===== config.mk =====
export PLATFORM = ihp-sg13g2
export DESIGN_NAME = dmem_ctrl
export DESIGN_NICKNAME = d
export VERILOG_FILES = /design/src/rtl/dmem_ctrl.sv
export SDC_FILE = /design/constraint.sdc
export NUM_CORES = 1
export LEC_CHECK = 0
export BUFFER_PORTS_ARGS = -buffer_cell sg13g2_buf_4
export CAP_MARGIN = 20
export CORE_ASPECT_RATIO = 0.7
export CORE_MARGIN = 20
export CORE_UTILIZATION = 35
export DETAILED_ROUTE_END_ITERATION = 8
export PLACE_DENSITY_LB_ADDON = 0.1
export SYNTH_ARGS = -nofsm -noshare
export SYNTH_HDL_FRONTEND = slang
export SYNTH_SLANG_ARGS = --single-unit

===== constraint.sdc =====
create_clock -name clk_i -period 2.2 [get_ports clk_i]
set_input_delay 0.22 -clock clk_i [delete_from_list [all_inputs] [get_ports clk_i]]
set_output_delay 0.22 -clock clk_i [all_outputs]
set_load 0.01 [all_outputs]

===== src/rtl/dmem_ctrl.sv =====
// dmem_ctrl: data-memory controller with sub-word loads, read-modify-write stores and misalignment errors.
// Define DMEM_DBG_PORT_EN to add the word-only debug port with round-robin arbitration.
module dmem_ctrl #(
  parameter int SYS_ADDR_SPACE   = 32,
  parameter int CACHE_DATA_WIDTH = 32
) (
  input  logic                        clk_i,
  input  logic                        rst_n_i,
  input  logic                        core_req_i,
  input  logic                        core_we_i,
  input  logic [2:0]                  core_funct3_i,
  input  logic [SYS_ADDR_SPACE-1:0]   core_addr_i,
  input  logic [CACHE_DATA_WIDTH-1:0] core_wdata_i,
  output logic                        core_gnt_o,
  output logic                        core_rvalid_o,
  output logic                        core_err_o,
`ifdef DMEM_DBG_PORT_EN
  input  logic                        dbg_req_i,
  input  logic                        dbg_we_i,
  input  logic [SYS_ADDR_SPACE-1:0]   dbg_addr_i,
  input  logic [CACHE_DATA_WIDTH-1:0] dbg_wdata_i,
  output logic                        dbg_gnt_o,
  output logic                        dbg_rvalid_o,
`endif
  output logic [CACHE_DATA_WIDTH-1:0] rdata_o,
  output logic                        mem_re_o,
  output logic                        mem_we_o,
  output logic [SYS_ADDR_SPACE-1:0]   mem_addr_o,
  output logic [CACHE_DATA_WIDTH-1:0] mem_wdata_o,
  input  logic [CACHE_DATA_WIDTH-1:0] mem_rdata_i
);
  localparam int AW = SYS_ADDR_SPACE;
  localparam int DW = CACHE_DATA_WIDTH;
  typedef enum logic [2:0] {IDLE, RD, RMW_RD, WR, RESP} state_t;
  state_t          state_q, state_d;
  logic            d_req, d_we;
  logic [AW-1:0]   d_addr;
  logic [DW-1:0]   d_wdata;
  logic            dbg_q, we_q, err_q;
  logic [2:0]      f3_q;
  logic [AW-1:0]   addr_q;
  logic [DW-1:0]   wdata_q, rd_q;
  logic            gnt, sel_dbg, we_in, err_in, resp;
  logic [2:0]      f_in;
  logic [AW-1:0]   a_in;
  logic [DW-1:0]   wd_in, wr_word, ld_word;
  logic [7:0]      byte_v;
  logic [15:0]     half_v;
`ifdef DMEM_DBG_PORT_EN
  assign d_req        = dbg_req_i;
  assign d_we         = dbg_we_i;
  assign d_addr       = dbg_addr_i;
  assign d_wdata      = dbg_wdata_i;
  assign dbg_gnt_o    = gnt & sel_dbg;
  assign dbg_rvalid_o = resp & dbg_q;
`else
  assign d_req   = 1'b0;
  assign d_we    = 1'b0;
  assign d_addr  = '0;
  assign d_wdata = '0;
`endif
  // dbg_q doubles as round-robin pointer and owner of the in-flight access
  assign sel_dbg = d_req & (~core_req_i | ~dbg_q);
  assign gnt     = rst_n_i & (state_q == IDLE) & (core_req_i | d_req);
  assign resp    = (state_q == RESP);
  always_comb begin
    f_in   = sel_dbg ? 3'b010 : core_funct3_i;
    a_in   = sel_dbg ? (d_addr & ~AW'(3)) : core_addr_i;
    we_in  = sel_dbg ? d_we : core_we_i;
    wd_in  = sel_dbg ? d_wdata : core_wdata_i;
    err_in = ~sel_dbg & ((we_in ? (f_in[2] | &f_in[1:0]) : (&f_in[1:0] | &f_in[2:1]))
           | (f_in[1:0] == 2'b01 & a_in[0]) | (f_in[1:0] == 2'b10 & |a_in[1:0]));
  end
  always_comb begin
    state_d = state_q;
    case (state_q)
      IDLE:    if (gnt) state_d = err_in ? RESP : !we_in ? RD : (f_in[1:0] == 2'b10) ? WR : RMW_RD;
      RD:      state_d = RESP;
      RMW_RD:  state_d = WR;
      WR:      state_d = RESP;
      default: state_d = IDLE;
    endcase
  end
  always_ff @(posedge clk_i or negedge rst_n_i) begin
    if (!rst_n_i) begin
      state_q <= IDLE;
      dbg_q   <= 1'b1;
      we_q    <= 1'b0;
      err_q   <= 1'b0;
      f3_q    <= '0;
      addr_q  <= '0;
      wdata_q <= '0;
      rd_q    <= '0;
    end else begin
      state_q <= state_d;
      if (gnt) begin
        dbg_q   <= sel_dbg;
        we_q    <= we_in;
        err_q   <= err_in;
        f3_q    <= f_in;
        addr_q  <= a_in;
        wdata_q <= wd_in;
      end
      if (mem_re_o) rd_q <= mem_rdata_i;
    end
  end
  always_comb begin
    wr_word = rd_q;
    if (f3_q[1:0] == 2'b00) wr_word[8*addr_q[1:0] +: 8] = wdata_q[7:0];
    else if (f3_q[1:0] == 2'b01) wr_word[16*addr_q[1] +: 16] = wdata_q[15:0];
    else wr_word = wdata_q;
  end
  always_comb begin
    byte_v  = rd_q[8*addr_q[1:0] +: 8];
    half_v  = rd_q[16*addr_q[1] +: 16];
    ld_word = (f3_q == 3'b000) ? {{(DW-8){byte_v[7]}}, byte_v}
            : (f3_q == 3'b100) ? {{(DW-8){1'b0}}, byte_v}
            : (f3_q == 3'b001) ? {{(DW-16){half_v[15]}}, half_v}
            : (f3_q == 3'b101) ? {{(DW-16){1'b0}}, half_v}
            : rd_q;
  end
  assign core_gnt_o    = gnt & ~sel_dbg;
  assign core_rvalid_o = resp & ~dbg_q;
  assign core_err_o    = resp & ~dbg_q & err_q;
  assign rdata_o       = (resp & ~we_q & ~err_q) ? ld_word : '0;
  assign mem_re_o      = (state_q == RD) | (state_q == RMW_RD);
  assign mem_we_o      = (state_q == WR);
  assign mem_addr_o    = {addr_q[AW-1:2], 2'b00};
  assign mem_wdata_o   = mem_we_o ? wr_word : '0;
endmodule


**After elaboration in Yosys (flattened, before gate mapping)**

Index checks and enable logic that the tools add are counted.

- Word-level logic and storage cells: 66
- Flip-flop bits (word level): 105
- Output and inout bits: 101

- Reduce and logical (&&, ||, !) cells: 7
- Bitwise logic cells: 16
- Multiplexer cells: 16
- Add/subtract/negate cells: 2
- Equal/unequal tests: 11
- Shift-type cells: 6

Operator list:

| operator | count |
|---|---|
| 2-to-1 mux 32 bit | 8 |
| negator 5 -> 34 bit | 2 |
| bitwise mux 32 bit | 2 |
| variable shift 16 x 34 -> 32 bit (first input constant) | 1 |
| variable shift 8 x 34 -> 32 bit (first input constant) | 1 |
| variable part select 16 x 34 -> 32 bit | 1 |
| variable part select 8 x 34 -> 32 bit | 1 |
| variable part select 32 x 6 -> 16 bit | 1 |
| variable part select 32 x 6 -> 8 bit | 1 |
| == test 3 bit (second input constant) | 3 |
| case mux 3 bit (3 select lines) | 1 |
| AND 1 bit | 8 |
| == test 3 x 1 -> 1 bit (second input constant) | 2 |
| == test 3 x 2 -> 1 bit (second input constant) | 2 |
| zero test 3 bit | 2 |
| 2-to-1 mux 3 bit | 2 |
| bitwise OR 1 bit | 5 |
| == test 2 x 1 -> 1 bit (second input constant) | 2 |
| AND reduction 2 bit | 2 |
| OR reduction 2 bit | 2 |
| inverter 1 bit | 3 |
| == test 2 bit (second input constant) | 1 |
| zero test 2 bit | 1 |
| 2-to-1 mux 1 bit | 2 |
| other kinds (2) | 2 |

**Logic depth before layout (Yosys ltp)**

Gate-level depths: netlist of run 1.

- Depth after elaboration: 8
- Depth in mapped cells: 7
- Depth with buffers taken out: 4

**Worst setup path before layout of run 1**

No wires, ideal clock.

- Kind: register -> output
- Start: register addr_q[0]
- End: output mem_wdata_o[14]
- Data required time: 1.980 ns
- Cell stages (with the launch flop): 7
- Arrival time: 0.816 ns
- Path slack: 1.164 ns
- Cell sequence: dfrbpq_1 -> buf_8 -> nor2b_1 -> buf_2 -> mux2_1 -> a22oi_1 -> a21oi_1

- Word-level cells in the longest chain between the ends: 5

RTL lines:

| what | RTL line | RTL |
|---|---|---|
| start: declaration | 41 | `logic [AW-1:0] addr_q;` |
| start signal: assignment | 101 | `addr_q <= a_in;` |
| negator 5 -> 34 bit * | 109 | `if (f3_q[1:0] == 2'b00) wr_word[8*addr_q[1:0] +: 8] = wdata_q[7:0];` |
| variable part select 8 x 34 -> 32 bit or variable shift 8 x 34 -> 32 bit (tied branches) | 109 |  |
| bitwise mux 32 bit * | 109 |  |
| 2-to-1 mux 32 bit * | 109 |  |
| 2-to-1 mux 32 bit * | 129 | `assign mem_wdata_o = mem_we_o ? wr_word : '0;` |
| end: declaration | 29 | `output logic [CACHE_DATA_WIDTH-1:0] mem_wdata_o,` |

Every way passes the cells marked *; elsewhere a longest branch is shown, timed or not.

**Final worst setup path of run 1**

- Start: register addr_q[1]
- End: output rdata_o[13]

- Word-level cells in the longest chain between the ends: 6

RTL lines:

| what | RTL line | RTL |
|---|---|---|
| variable part select 32 x 6 -> 16 bit | 115 | `half_v = rd_q[16*addr_q[1] +: 16];` |
| 2-to-1 mux 32 bit | 119 | `: (f3_q == 3'b101) ? {{(DW-16){1'b0}}, half_v}` |
| 2-to-1 mux 32 bit | 118 | `: (f3_q == 3'b001) ? {{(DW-16){half_v[15]}}, half_v}` |
| 2-to-1 mux 32 bit | 117 | `: (f3_q == 3'b100) ? {{(DW-8){1'b0}}, byte_v}` |
| 2-to-1 mux 32 bit * | 116 | `ld_word = (f3_q == 3'b000) ? {{(DW-8){byte_v[7]}}, byte_v}` |
| 2-to-1 mux 32 bit * | 125 | `assign rdata_o = (resp & ~we_q & ~err_q) ? ld_word : '0;` |
| end: declaration | 25 | `output logic [CACHE_DATA_WIDTH-1:0] rdata_o,` |

Marked as above.

==> summary.md, run 1 <==
| Metric | Value |
|---|---|
| Status | finished, violations left |
| Violated checks | max-fanout violations |
| Final core occ | 0.462 |
| Router iterations before antenna repair | 4 |
| First-pass GRT wire length | 45600 um |
| Number of global-route vias before repair | 5751 |
| Clock share of power | 0.171 |
| Worst path slowest cell | dfrbpq_1 |
| Synth Cell Area | 11600 um2 |
| N_diodes | 0 |
| Max-cap violation count | 0 |
| Clock tree buffer depth | 2 |
| Synthesized instance count | 622 |
| Comb pwr share | 0.356 |
| Crit path max fanout | 7 |
| Final hold violation count | 0 |
| Avg WL per Cell | 37.0 um |
| Cell Pwr Density | 665 nW/um2 |
| Crit-path most repeated cell | buf_1 |
| Final setup violation count | 0 |
| WP data arrival | 1.78 ns |
| Fin nets | 943 |
| TritonCTS Buffers | 17 |
| Post-synthesis sequential area ratio | 0.444 |
| Area growth syn-to-layout | 27.6% |
| Ys flop type | dfrbpq_1 |
| Clock sinks | 105 |
| Setup TNS | 0 ns |
| CP required | 1.98 ns |
| Crit Path Class | register to primary output |
| Share of cells above drive strength 1 | 0.269 |
| Avg Inst Size Synth | 18.6 um2 |
| I/O pins | 204 |
| Metal4 wire length | 595 um |
| Vias | 5281 |
| Total gr overflow | 0 |
| Peak supply drop | 7700 uV |
| P_sw | 2880 uW |
| Worst Skew | 0.00921 ns |
| Final Cycle Share | 0.907 |
| Worst-path clk slew | 0.03 ns |
| Period minus WS final | 2.00 ns |
| Worst-margin pin slew | 0.486 ns |
| WL Metal2 | 15100 um |
| CTS Root Cell | buf_8 |
| Post-CTS sizing | 0 |
| DR vias/cell | 6.25 |
| Die Y | 192 um |
| Post-CTS setup buffers | 0 |
| RD Place Congestion | 0.542 |
| CP Launch Type | register |
| Sw Share | 0.293 |
| DR iter-0 viols | 267 |
| FF-to-FF setup slack | 0.74 ns |
| Hold Path Class | input port to register |
| IO buf count | 201 |
| Initial antenna violation count | 0 |
| Max incr delay on CP | 0.23 ns |
| Core Box Area | 32000 um2 |
| Final ANT Viol Nets | 0 |
| Reg power frac | 0.473 |
| Hold Worst Slack | 0.0752 ns |
| Internal Power | 6940 uW |
| # rows | 39 |
| Worst path cell trace | buf_1, buf_1, buf_1, buf_1, nor2b_1, a21o_1, a22oi_1, a21oi_1, buf_4 |
| Cell variety after synth | 30 |
| Unrepaired setup endpoints after global routing | false |
| DP HPWL | 26100 um |
| CTS tree | built |
| Skew-Pair Late Insertion Delay | 0.31 ns |
| Post-synthesis register bit count | 105 |
| Max Slew Vio Count | 0 |
| Ys Warns | 1 |
| Metal3 Wirelength | 15600 um |
| Total Wirelength | 31300 um |
| Most frequent cells in the layout | buf_4 (201), mux2_1 (129), dfrbpq_1 (105) |
| Cts-stage hold buffer count | 0 |
| Pins over their fanout limit | 1 |
| Slew margin rel. | 0.806 |
| Area of the die | 49500 um2 |
| Starting Density | 0.362 |
| Leak | 1.19 uW |
| Largest net degree at the start of global routing | 17 |
| DRC violations left | 0 |
| Crit path capture type | primary output |
| Commonest non-fill, non-tap cell in the layout | buf_4 |
| Die Wd | 257 um |
| GRT Overall Usage | 0.0837 |
| H-tree levels | 4 |
| Achievable frequency | 0.501 GHz |
| Tapcell Cnt | 0 |
logic make-up after synthesis:
family,Yosys count,synth area share
and+or+nand+nor,142,0.103
AOI/OAI and AO/OA,136,0.120
muxes,136,0.225
DFF,105,0.444
buffers and inverters,101,0.106
xor gates and xnor gates,1,0.00125
other,1,0.000626
power by group through the flow:
stage	registers (uW)	logic, uW	clock network [uW]
global placement	4660	3430	0
CTS	4650	3490	1710
global route	4760	3780	1780
finish	4650	3500	1680
detailed placement	4670	3470	0
floorplan	4240	2850	0
cell usage after synthesis, types with 6 or more instances:
cell type  number  area (um2)
dfrbpq_1      105        5140
a22oi_1        41         445
mux4_1          7         267
buf_8           7         165
nand2_1        59         428
a21oi_1        55         499
nand2b_1        6        54.4
buf_16          7         318
mux2_1        129        2340
nand3_1         9        81.6
and2_1          9        81.6
nor2b_1        22         200
or2_1          12         109
buf_4          15         218
a221oi_1        9         131
nor2_1         12        87.1
inv_1          15        81.6
buf_1          41         298
a21o_1          9         114
o21ai_1        21         191
buf_2          16         145
flip-flops by register name, summed over array words and instances (netlist names):
| name | count |
|---|---|
| wdata_q | 32 |
| we_q | 1 |
| addr_q | 32 |
| state_q | 3 |
| dbg_q | 1 |
| f3_q | 3 |
| rd_q | 32 |
| err_q | 1 |
worst max-delay path, delay by kind of cell, from the launching register on:
kind | cells | cell delay [ns]
DFF | 1 | 0.23
AOI/OAI and AO/OA | 3 | 0.32
buffers and inverters | 5 | 0.86
and+or+nand+nor | 1 | 0.06
stage by stage:
step           cell area (um2)  setup WS (ns)  total power [uW]  std cells
3_3_place_gp             14000          0.625              8100        821
3_5_place_dp             14000          0.545              8140        821
5_1_grt                  14800         0.0738             10300        845
2_1_floorplan            11600           1.16              7090        623
4_1_cts                  14800          0.208              9850        845
6_report                 14800          0.204              9830        845
per-layer routing:
metal | track usage | share of wire | up-vias
Metal3 | 0.151 | 0.50 | 101
Metal4 | 0 | 0.019 | 2
Metal5 | 0 | 0.00022 | -
Metal2 | 0.187 | 0.48 | 2478
Metal1 | - | - | 2700
final cells by class:
class                           count  area [um2]
Fill cell                        1877       17200
Multi-Input combinational cell    415        5210
Sequential cell                   105        5140
Timing Repair Buffer              284        3540
Clock buffer                       17         749
Inverter                           15        81.6
Clock inverter                      7        38.1
Tie cell                            2        14.5
final timing paths:
path | start | endpoint | cells past startpoint
setup / recovery | addr_q[1]$_DFFE_PN0P_ | rdata_o[13] | 9
hold / removal | mem_rdata_i[3] | rd_q[3]$_DFFE_PN0P_ | 3
setup reg to reg | state_q[2]$_DFFE_PN0P_ | wdata_q[15]$_DFFE_PN0P_ | 5
hold reg to reg | dbg_q$_DFFE_PN1P_ | dbg_q$_DFFE_PN1P_ | 1
max in group asynchronous | rst_n_i | addr_q[17]$_DFFE_PN0P_ | 5
min in group asynchronous | rst_n_i | rd_q[2]$_DFFE_PN0P_ | 1
(Power assumes the default switching activity.)
==> run 2, diff against run 1 <==
--- a/config.mk
+++ b/config.mk
@@ -13,4 +13,5 @@
 export DETAILED_ROUTE_END_ITERATION = 8
 export PLACE_DENSITY_LB_ADDON = 0.1
+export SKIP_CTS_REPAIR_TIMING = 1
 export SYNTH_ARGS = -nofsm -noshare
 export SYNTH_HDL_FRONTEND = slang
==> constraint.sdc (replaced) <==
create_clock -name clk_i -period 2.2 [get_ports clk_i]
set_input_delay 0.33 -clock clk_i [delete_from_list [all_inputs] [get_ports clk_i]]
set_output_delay 0.33 -clock clk_i [all_outputs]
set_load 0.01 [all_outputs]
==> run 2 against run 1 <==
Net effect: the run still ends with max-fanout violations unresolved; clock power hardly changed; maximum frequency is 3.6% lower; non-clock buffer count is 4 lower; final cell count is 0.47% lower; via count is 0.30% lower; cell area hardly changed; global-route usage is 0.22 points higher; critical path depth is 4 lower; sequential power hardly changed; register-to-register slack worse by 0.06 ns; critical endpoint is now rdata_o[11].
==> summary.md, run 2 (synthesis results as in run 1) <==
| Metric | Value |
|---|---|
| IO buf count | 201 (unchanged) |
| Biggest regs | addr_q (32), rd_q (32), wdata_q (32) |
| Setup TNS | 0 ns (unchanged) |
| Metal3 Wirelength | 15900 um (+1.8%) |
| Peak supply drop | 14700 uV (+91%) |
| Number of global-route vias before repair | 5885 (+2.3%) |
| Most frequent cells in the layout | buf_4 (201), mux2_1 (129), dfrbpq_1 (105) |
| Fin nets | 939 (-0.42%) |
| Final ANT Viol Nets | 0 (unchanged) |
| Highest metal used | Metal4 |
| First-pass GRT wire length | 46900 um (+2.9%) |
| Core Box Area | 32000 um2 (unchanged) |
| Worst-margin pin slew | 0.483 ns (-0.00328 ns) |
| Final Cycle Share | 0.941 (+0.0338) |
| Share of cells above drive strength 1 | 0.271 (+0.00247) |
| RD Place Congestion | 0.539 (-0.46%) |
| Unrepaired setup endpoints after global routing | false |
| Clock tree buffer depth | 2 (unchanged) |
| Largest net degree at the start of global routing | 17 (unchanged) |
| Pins over their fanout limit | 1 (unchanged) |
| DRC violations left | 0 (unchanged) |
| Area growth syn-to-layout | 27.5% (about the same) |
| Die Y | 192 um (unchanged) |
| Slew margin rel. | 0.807 (+0.00131) |
| Total Wirelength | 31700 um (+1.5%) |
| Starting Density | 0.362 (unchanged) |
| Avg WL per Cell | 37.7 um (+1.9%) |
| Router iterations before antenna repair | 4 (unchanged) |
| Clock sinks | 105 (unchanged) |
| # rows | 39 (unchanged) |
| Violated checks | max-fanout violations |
| Crit Path Class | register to primary output |
| Tapcell Cnt | 0 (unchanged) |
| Leak | 1.20 uW (+0.30%) |
| Max Slew Vio Count | 0 (unchanged) |
| WP data arrival | 1.74 ns (-0.04 ns) |
| Status | finished, violations left |
| CP Launch Type | register |
| Worst-path clk slew | 0.03 ns (about the same) |
| Vias | 5265 (-0.30%) |
| Hold Path Class | input port to register |
| N_diodes | 0 (unchanged) |
| H-tree levels | 4 (unchanged) |
| DR vias/cell | 6.26 (+0.17%) |
| Crit path max fanout | 8 (+1) |
| Hold Worst Slack | 0.184 ns (+0.109 ns) |
| Area of the die | 49500 um2 (unchanged) |
| I/O pins | 204 (unchanged) |
| Achievable frequency | 0.483 GHz (-3.6%) |
| Metal4 wire length | 494 um (-17%) |
| CP required | 1.87 ns (-0.11 ns) |
| Die Wd | 257 um (unchanged) |
| Cell Pwr Density | 667 nW/um2 (+0.34%) |
| Commonest non-fill, non-tap cell in the layout | buf_4 |
| Final hold violation count | 0 (unchanged) |
| GRT Overall Usage | 0.0859 (+0.00219) |
| DP HPWL | 26200 um (+0.57%) |
| CTS tree | built |
| Final setup violation count | 0 (unchanged) |
| DR iter-0 viols | 207 (-22%) |
| Period minus WS final | 2.07 ns (+0.0744 ns) |
| Skew-Pair Late Insertion Delay | 0.31 ns (about the same) |
| Max-cap violation count | 0 (unchanged) |
| CTS Root Cell | buf_8 |
| Worst Skew | 0.00640 ns (-0.00281 ns) |
| WL Metal2 | 15400 um (+1.9%) |
| Total gr overflow | 0 (unchanged) |
| Crit path capture type | primary output |
| TritonCTS Buffers | 17 (unchanged) |
| Initial antenna violation count | 0 (unchanged) |
[run 2: worst paths after layout]
path	startpoint	end	slack (ns)	depth (start not counted)
worst max register to register	state_q[2]$_DFFE_PN0P_	addr_q[17]$_DFFE_PN0P_	0.68	5
worst max-delay path	addr_q[0]$_DFFE_PN0P_	rdata_o[11]	0.13	5
worst min-delay path	mem_rdata_i[2]	rd_q[2]$_DFFE_PN0P_	0.18	3
min in group asynchronous	rst_n_i	rd_q[29]$_DFFE_PN0P_	0.38	2
max in group asynchronous	rst_n_i	addr_q[2]$_DFFE_PN0P_	1.03	5
worst min register to register	dbg_q$_DFFE_PN1P_	dbg_q$_DFFE_PN1P_	0.32	1
[run 2: final cells by class]
type	instances	area [um2]
Tie cell	2	14.5
Multi-Input combinational cell	415	5210
Clock buffer	17	749
Clock inverter	7	38.1
Sequential cell	105	5140
Fill cell	1870	17200
Timing Repair Buffer	280	3530
Inverter	15	81.6
[run 2: worst max-delay path: stages (launching register included)]
cell and delay, ns:
dfrbpq_1 0.25, buf_1 0.35, mux2_1 0.20, nand3b_1 0.33, a21oi_1 0.17, buf_4 0.15
[run 2: report_power, final]
| part | internal, uW | switching (uW) |
|---|---|---|
| clock | 1100 | 594 |
| combinational | 1980 | 1530 |
| sequential | 3870 | 777 |
[run 2: per-layer routing]
layer | global-route usage | up-vias
Metal1 | - | 2690
Metal2 | 0.191 | 2492
Metal3 | 0.155 | 83
Metal4 | 0 | 0
Metal5 | 0 | -
[run 2: stage by stage]
step / utilization / worst slack [ns] / total power (uW) / instances / instance area [um2]
5_1_grt: 0.462 / 0.00348 / 10400 / 841 / 14800
6_report: 0.462 / 0.129 / 9850 / 841 / 14800
4_1_cts: 0.461 / 0.132 / 9860 / 839 / 14700
2_1_floorplan: - / 1.05 / 7090 / 623 / 11600
3_3_place_gp: 0.436 / 0.501 / 8110 / 815 / 13900
3_5_place_dp: 0.436 / 0.456 / 8140 / 815 / 13900
==> run 3, diff against run 2 <==
Settings changed: CORE_ASPECT_RATIO 0.7 to default.
==> run 3 against run 2 <==
Net effect: the run still ends with max-fanout violations unresolved; clock skew increased by 0.0026 ns; core utilization decreased by 0.44 points; critical endpoint is now rdata_o[29]; critical path type unchanged; combinational power decreased by 1%; maximum frequency increased by 1.3%; largest cell class unchanged; non-clock buffer count increased by 1; cell area decreased by 0.17%.
==> summary.md, run 3 (synthesis results as in run 1) <==
| Metric | Value |
|---|---|
| N_diodes | 0 (unchanged) |
| Total gr overflow | 0 (unchanged) |
| Metal4 wire length | 1210 um (+140%) |
| Cell Pwr Density | 662 nW/um2 (-0.73%) |
| CTS Root Cell | buf_8 |
| Register area | 5140 um2 (unchanged) |
| Status | finished, violations left |
| Router iterations before antenna repair | 5 (+1) |
| Fillers | 1900 (+1.6%) |
| DR vias/cell | 6.34 (+1.3%) |
| Skew-Pair Late Insertion Delay | 0.30 ns (about the same) |
| Starting Density | 0.359 (-0.00281) |
| Period minus WS final | 2.04 ns (-0.0271 ns) |
| DP HPWL | 25400 um (-3.2%) |
| Worst-margin pin slew | 0.415 ns (-0.0674 ns) |
| Number of global-route vias before repair | 5773 (-1.9%) |
| DRC violations left | 0 (unchanged) |
| WP data arrival | 1.71 ns (-0.03 ns) |
| Final core occ | 0.457 (-0.00437) |
| I/O pins | 204 (unchanged) |
| Crit path max fanout | 8 (unchanged) |
| Share of cells above drive strength 1 | 0.268 (-0.00270) |
| Die Wd | 222 um (-14%) |
| IO buf count | 201 (unchanged) |
| Fin nets | 940 (+0.11%) |
| Fin cells | 842 (+0.12%) |
| Final hold violation count | 0 (unchanged) |
| Die Y | 222 um (+15%) |
| Multi-input logic area | 5210 um2 (unchanged) |
| Tapcell Cnt | 0 (unchanged) |
| Avg WL per Cell | 36.6 um (-3.1%) |
| WL Metal2 | 15000 um (-2.7%) |
| FF-to-FF setup slack | 0.76 ns (+0.08 ns) |
| Area of the die | 49300 um2 (-0.47%) |
| Final ANT Viol Nets | 0 (unchanged) |
| Max Slew Vio Count | 0 (unchanged) |
| First-pass GRT wire length | 44200 um (-5.9%) |
| Setup TNS | 0 ns (unchanged) |
| Final Cycle Share | 0.929 (-0.0123) |
| Area growth syn-to-layout | 27.2% |
| Cells after DPL | 818 (+0.37%) |
| Worst Skew | 0.00900 ns (+0.00260 ns) |
| Total power | 9760 uW (-0.90%) |
| H-tree levels | 4 (unchanged) |
| DR iter-0 viols | 235 (+14%) |
| Peak supply drop | 9670 uV (-34%) |
| # rows | 47 (+21%) |
| Initial antenna violation count | 0 (unchanged) |
| TritonCTS Buffers | 17 (unchanged) |
| Max-cap violation count | 0 (unchanged) |
| Crit path capture type | primary output |
| Pins over their fanout limit | 1 (unchanged) |
| Achievable frequency | 0.489 GHz (+1.3%) |
| Clock tree buffer depth | 2 (unchanged) |
| Largest net degree at the start of global routing | 17 (unchanged) |
| Violated checks | max-fanout violations |
| Slew margin rel. | 0.834 (+0.0269) |
| GRT Overall Usage | 0.0826 (-0.00324) |
| Crit Path Class | register to primary output |
| Commonest non-fill, non-tap cell in the layout | buf_4 |
| CTS tree | built |
| Leak | 1.21 uW (+1.0%) |
| RD Place Congestion | 0.551 (+2.2%) |
| Vias | 5339 (+1.4%) |
| Unrepaired setup endpoints after global routing | false |
| Metal3 Wirelength | 14600 um (-8.0%) |
| Clock sinks | 105 (unchanged) |
| Final setup violation count | 0 (unchanged) |
| Total Wirelength | 30800 um (-3.0%) |
| Biggest regs | addr_q (32), rd_q (32), wdata_q (32) |
| CP Launch Type | register |
| Hold Path Class | input port to register |
| Core Box Area | 32200 um2 (+0.78%) |
| Worst-path clk slew | 0.03 ns (about the same) |
| Most frequent cells in the layout | buf_4 (201), mux2_1 (129), dfrbpq_1 (105) |
| CP required | 1.87 ns (about the same) |
[run 3: layout make-up]
class / instances / share of cell area
clock buffers: 17 / 0.0508
clock inverters: 7 / 0.00258
inverters: 15 / 0.00554
multi-input cells: 415 / 0.353
flip-flops and latches: 105 / 0.349
tie cells: 2 / 0.000984
repair buffers: 281 / 0.238
[run 3: worst max-delay path, stage by stage, from the launching register on]
cell and delay, ns:
dfrbpq_1 0.24, nor2_1 0.11, nand3_1 0.31, buf_1 0.23
buf_1 0.17, buf_1 0.14, a21oi_1 0.10, buf_4 0.12
[run 3: worst paths after layout]
kind | start | cells past startpoint | end
setup / recovery | state_q[1]$_DFFE_PN0P_ | 7 | rdata_o[29]
hold / removal | mem_rdata_i[1] | 3 | rd_q[1]$_DFFE_PN0P_
setup reg to reg | state_q[2]$_DFFE_PN0P_ | 5 | addr_q[11]$_DFFE_PN0P_
hold reg to reg | wdata_q[30]$_DFFE_PN0P_ | 1 | wdata_q[30]$_DFFE_PN0P_
max in group asynchronous | rst_n_i | 5 | rd_q[25]$_DFFE_PN0P_
min in group asynchronous | rst_n_i | 2 | addr_q[22]$_DFFE_PN0P_
[run 3: routing by layer]
layer   share of wire  vias up  GRT usage
Metal2           0.49     2462      0.196
Metal3           0.47      183      0.140
Metal4          0.039        2  0.0000900
Metal5        0.00049        -          0
Metal1              -     2692          -
[run 3: report_power, final]
| part | switching [uW] | internal, uW | total [uW] |
|---|---|---|---|
| Clock | 570 | 1100 | 1670 |
| Combinational | 1500 | 1960 | 3470 |
| Sequential | 760 | 3870 | 4630 |
[run 3: stage by stage]
step | hold slack, ns | worst slack, ns | instance area (um2)
6_report | 0.188 | 0.156 | 14700
3_3_place_gp | 0.305 | 0.542 | 14000
3_5_place_dp | 0.311 | 0.480 | 14000
5_1_grt | 0.175 | 0.000820 | 14700
2_1_floorplan | 0.283 | 1.05 | 11600
4_1_cts | 0.169 | 0.146 | 14700
